### src/rtl/regfile_writer_pkg.sv
// Shared types and constants for the register file write-side controller.
// Contents:
//   state_t        FSM state encoding (IDLE, WRITE, CHECK; 2'd3 is unused)
//   DEFAULT_ERR_W  default width of the readback mismatch counter
package regfile_writer_pkg;

  typedef enum logic [1:0] {
    IDLE  = 2'd0,
    WRITE = 2'd1,
    CHECK = 2'd2
  } state_t;

  localparam int unsigned DEFAULT_ERR_W = 8;

endpackage

### src/rtl/coreir_eq.sv
// Equality comparator.
// Ports:
//   in0, in1  operands
//   out       1 when in0 == in1
module coreir_eq #(
  parameter int unsigned width = 1
) (
  input  logic [width-1:0] in0,
  input  logic [width-1:0] in1,
  output logic             out
);

  assign out = (in0 == in1);

endmodule

### src/rtl/sat_counter.sv
// Saturating up-counter: holds at all-ones instead of wrapping.
// Ports:
//   clk    clock, rising edge
//   rst_n  asynchronous active-low reset, clears the count
//   inc    count up by one (ignored at all-ones)
//   clear  synchronous clear, has priority over inc
//   count  current value
module sat_counter #(
  parameter int unsigned ERR_W = 8
) (
  input  logic             clk,
  input  logic             rst_n,
  input  logic             inc,
  input  logic             clear,
  output logic [ERR_W-1:0] count
);

  logic [ERR_W-1:0] count_q;

  always_ff @(posedge clk or negedge rst_n) begin
    if (!rst_n) begin
      count_q <= '0;
    end else if (clear) begin
      count_q <= '0;
    end else if (inc && (count_q != {ERR_W{1'b1}})) begin
      count_q <= count_q + ERR_W'(1);
    end
  end

  assign count = count_q;

endmodule

### src/rtl/regfile_writer.sv
// Write-side controller for a small register file. Accepts one write request
// over valid/ready, issues it on the write port, reads the same register back
// the next cycle and reports a pass/fail completion pulse. Readback mismatches
// are counted in a saturating counter.
// Ports:
//   CLK, ASYNCRESETN          clock and asynchronous active-low reset
//   req_valid/ready/addr/data write request handshake
//   wr_en/addr/data           register file write port
//   rd_addr, rd_data          register file read port (combinational read)
//   done_valid, done_ok       completion pulse and readback match flag
//   err_count                 saturating mismatch count
module regfile_writer
  import regfile_writer_pkg::*;
#(
  parameter int unsigned WIDTH  = 8,
  parameter int unsigned NREGS  = 2,
  parameter int unsigned ERR_W  = DEFAULT_ERR_W,
  localparam int unsigned ADDR_W = (NREGS > 1) ? $clog2(NREGS) : 1
) (
  input  logic              CLK,
  input  logic              ASYNCRESETN,
  input  logic              req_valid,
  output logic              req_ready,
  input  logic [ADDR_W-1:0] req_addr,
  input  logic [WIDTH-1:0]  req_data,
  output logic              wr_en,
  output logic [ADDR_W-1:0] wr_addr,
  output logic [WIDTH-1:0]  wr_data,
  output logic [ADDR_W-1:0] rd_addr,
  input  logic [WIDTH-1:0]  rd_data,
  output logic              done_valid,
  output logic              done_ok,
  output logic [ERR_W-1:0]  err_count
);

  state_t            state_q;
  logic [ADDR_W-1:0] hold_addr_q;
  logic [WIDTH-1:0]  hold_data_q;
  logic              wr_en_q;
  logic              data_eq;

  // wr_en is a flop with async reset, so reset drops it without a clock edge.
  always_ff @(posedge CLK or negedge ASYNCRESETN) begin
    if (!ASYNCRESETN) begin
      state_q     <= IDLE;
      hold_addr_q <= '0;
      hold_data_q <= '0;
      wr_en_q     <= 1'b0;
    end else begin
      wr_en_q <= 1'b0;
      case (state_q)
        IDLE: begin
          if (req_valid) begin
            hold_addr_q <= req_addr;
            hold_data_q <= req_data;
            wr_en_q     <= 1'b1;
            state_q     <= WRITE;
          end
        end
        WRITE:   state_q <= CHECK;
        CHECK:   state_q <= IDLE;
        default: state_q <= IDLE;
      endcase
    end
  end

  coreir_eq #(
    .width (WIDTH)
  ) u_eq (
    .in0 (hold_data_q),
    .in1 (rd_data),
    .out (data_eq)
  );

  sat_counter #(
    .ERR_W (ERR_W)
  ) u_err_cnt (
    .clk   (CLK),
    .rst_n (ASYNCRESETN),
    .inc   (done_valid && !data_eq),
    .clear (1'b0),
    .count (err_count)
  );

  assign req_ready  = (state_q == IDLE);
  assign wr_en      = wr_en_q;
  assign wr_addr    = hold_addr_q;
  assign wr_data    = hold_data_q;
  assign rd_addr    = hold_addr_q;
  assign done_valid = (state_q == CHECK);
  assign done_ok    = done_valid && data_eq;

endmodule
### config.mk
export PLATFORM = asap7
export DESIGN_NAME = regfile_writer
export DESIGN_NICKNAME = d
export VERILOG_FILES = /design/src/rtl/regfile_writer_pkg.sv /design/src/rtl/coreir_eq.sv /design/src/rtl/sat_counter.sv /design/src/rtl/regfile_writer.sv
export SDC_FILE = /design/constraint.sdc
export NUM_CORES = 1
export LEC_CHECK = 0
export BUFFER_PORTS_ARGS = -buffer_cell BUFx4_ASAP7_75t_R
export CORE_MARGIN = 1
export CORE_UTILIZATION = 35
export CORNER = BC
export CTS_CLUSTER_SIZE = 12
export DETAILED_ROUTE_END_ITERATION = 12
export SLEW_MARGIN = 15
export SYNTH_ARGS = -nofsm -noshare
export SYNTH_HDL_FRONTEND = slang
export SYNTH_SLANG_ARGS = --single-unit
### constraint.sdc
# times in ps, capacitances in fF
create_clock -name CLK -period 230 [get_ports CLK]
set_clock_uncertainty 15 [all_clocks]
set_input_delay 23 -clock CLK [delete_from_list [all_inputs] [get_ports CLK]]
set_output_delay 23 -clock CLK [all_outputs]
set_load 1 [all_outputs]
==> flow_summary.json <==
{
  "outcome": "finished clean",
  "gp_congestion": 0.4917,
  "cts_tree": "built",
  "die_x_um": 8.585,
  "grt_pass1_vias": 1140,
  "postLayoutCoreUtil": 0.5492,
  "crit_fanout": 3,
  "grt_pass1_wl_um": 488,
  "clockBufferDepth": 2,
  "drcViolationCount": 0,
  "m4_wirelength_um": 32,
  "dieArea_um2": 73.70,
  "synth.cell_area_um2": 15.18,
  "synth_top_area_cell": "DFFASRHQNx1",
  "critPathLaunchType": "register",
  "drtPass1Iterations": 3,
  "synthAdderAreaFrac": 0,
  "synthXorXnorAreaFrac": 0.1422,
  "ir_worst_vdd_mv": 4.020,
  "yosysWarnings": 1,
  "hp-class": "input port to register",
  "num_antenna_cells": 0,
  "clkSinkCount": 20,
  "ant_nets": 0,
  "synth_comb_area_leader": "simple AND/OR/NAND/NOR gates",
  "syn2layout_area_growth_pct": 53.22,
  "hold_ws_ps": 1.662,
  "numCtsBuffers": 3,
  "nets": 204,
  "hp-start": "req_data[7]",
  "via_per_inst": 4.844,
  "coreArea_um2": 42.34,
  "dp_hpwl_um": 232.3,
  "path_clk_slew_ps": 24,
  "first_iter_violations": 19,
  "clk_latency_ps": 34,
  "m2Wirelength_um": 113,
  "htreeDepth": 1,
  "crit_required_ps": 192,
  "worst-r2r-cell-count": 5,
  "critPathKind": "register to output pin",
  "finalHoldViolations": 0,
  "slew_violations": 0,
  "r2r_end": "u_err_cnt.count[2]$_DFFE_PN0P_",
  "ys_seq_area_frac": 0.4995,
  "dr_wl_m3_um": 135,
  "start_util": 0.3585,
  "tns_ps": 0,
  "synth_top_cell_area_share": 0.4995,
  "dp_cells": 207,
  "grt.total_usage": 0.05116,
  "synthDistinctLibCells": 20,
  "stdcell_count": 231,
  "p_per_area_nw_per_um2": 23990,
  "syn_avg_cell_area_um2": 0.1503,
  "finalCritPeriodShare": 0.9396,
  "maxCapViolations": 0,
  "vias": 1119,
  "postCtsSetupRepairBufs": 0,
  "wl_per_cell_um": 1.264,
  "synth.area.top_cells": "DFFASRHQNx1, XOR2x2, INVx1",
  "gr-total-overflow": 0,
  "critPathArrivalTime_ps": 178,
  "rrSetupSlack_ps": 27,
  "whs_endpoint": "wr_data[7]$_DFFE_PN0P_",
  "ys_seq_elements": 20,
  "final_common_cell": "BUFx4",
  "synthSimpleGateAreaFrac": 0.1902,
  "syn_inst": 101,
  "grt_max_degree": 21,
  "layout-drive-gt1-share": 0.4645,
  "finalSetupViolCount": 0,
  "drt_wl_total_um": 292,
  "layout_min_cycle_time_ps": 216.1,
  "r2r_start": "wr_data[4]$_DFFE_PN0P_",
  "layout_common_cells": "BUFx4, BUFx2, INVx1, DFFASRHQNx1, TIEHIx1",
  "die_y_um": 8.585,
  "clockRootBuffer": "BUFx2",
  "cp-end-kind": "output pin",
  "rsz0062_at_grt": "no",
  "max_slew_margin": 0.7962,
  "post_cts_resized": 0,
  "tightest_slew_ps": 65.23,
  "min_path_cells": 3,
  "synth_compound_area_frac": 0.08069,
  "leakage_nw": 12.02,
  "port_buffers": 41,
  "floorplan.rows": 24,
  "io_pins": 42,
  "max_freq_mhz": 4627
}
worst max path at each step:
stage / startpoint / to / slack [ps] / cells after the start
CTS: wr_data[1]$_DFFE_PN0P_ / done_ok / 12 / 4
finish: wr_data[4]$_DFFE_PN0P_ / done_ok / 14 / 4
global placement: wr_data[4]$_DFFE_PN0P_ / u_err_cnt.count[5]$_DFFE_PN0P_ / 31 / 5
global route: wr_data[4]$_DFFE_PN0P_ / done_ok / 8 / 4
detailed placement: wr_data[1]$_DFFE_PN0P_ / u_err_cnt.count[2]$_DFFE_PN0P_ / 29 / 5
floorplan: u_err_cnt.count[0]$_DFFE_PN0P_ / u_err_cnt.count[2]$_DFFE_PN0P_ / 33 / 5
power breakdown:
| group | total [mW] | switching [mW] | internal (mW) | leakage [nW] |
|---|---|---|---|---|
| clock | 0.0777 | 0.0405 | 0.0373 | 0.283 |
| combinational | 0.263 | 0.0980 | 0.165 | 9.38 |
| sequential | 0.217 | 0.0416 | 0.176 | 2.35 |
| total | 0.558 | 0.180 | 0.378 | 12.0 |
per-layer routing:
metal,track usage,vias to the layer above,share of wire
M2,0.1064,590,0.39
M1,-,444,-
M7,0,-,0
M5,0.02241,0,0.041
M4,0.03072,18,0.11
M3,0.09283,67,0.46
M6,0,0,0
cells by family after synthesis:
logic type	Yosys count
AND/OR/NAND/NOR	29
AO/OA/AOI/OAI	13
flip-flops	20
other	1
XOR/XNOR	13
buffers and inverters	25
worst max-delay path: stages (launching register included):
cell         delay, ps
DFFASRHQNx1         53
XOR2x2              28
AND4x2              26
AND3x1              18
BUFx4               18
what timing repair did:
| item | 4_1_cts | 5_1_grt |
|---|---|---|
| setup endpoints to repair | 0 | 0 |
| hold buffers | 15 | 5 |
| hold endpoints to repair | 30 | 5 |
flip-flops by register name (all words and copies together), names as in the netlist:
signal	flops
u_err_cnt.count	8
wr_data	8
state_q	2
rd_addr	1
wr_en	1
layout make-up:
class	instances	area, um2
fillers	241	19.09
flip-flops and latches	20	7.582
multi-input cells	55	6.269
repair buffers	63	5.817
well taps	48	1.400
inverters	21	0.9185
tie cells	20	0.8748
clock buffers	4	0.3937
stage by stage:
stage	instance area (um2)	total power [mW]	worst slack [ps]
6_report	23.26	0.5580	13.90
3_5_place_dp	21.40	0.4798	29.30
4_1_cts	22.89	0.5628	11.86
3_3_place_gp	21.40	0.4758	31.08
5_1_grt	23.26	0.5786	7.963
2_1_floorplan	16.01	0.3738	33.20
synth_stat cells:
library cell / number
BUFx6f: 1
OA21x2: 2
OR3x1: 2
OR3x2: 4
DFFASRHQNx1: 20
AND4x1: 1
AND2x2: 2
BUFx2: 3
AND4x2: 1
NAND2x1: 3
INVx1: 21
XOR2x2: 8
OR4x1: 3
OAI21x1: 2
XNOR2x1: 5
AO21x1: 9
AND3x1: 3
NOR3x2: 1
NOR2x1: 9
TIEHIx1: 1
Power figures use the tool's default switching activity.
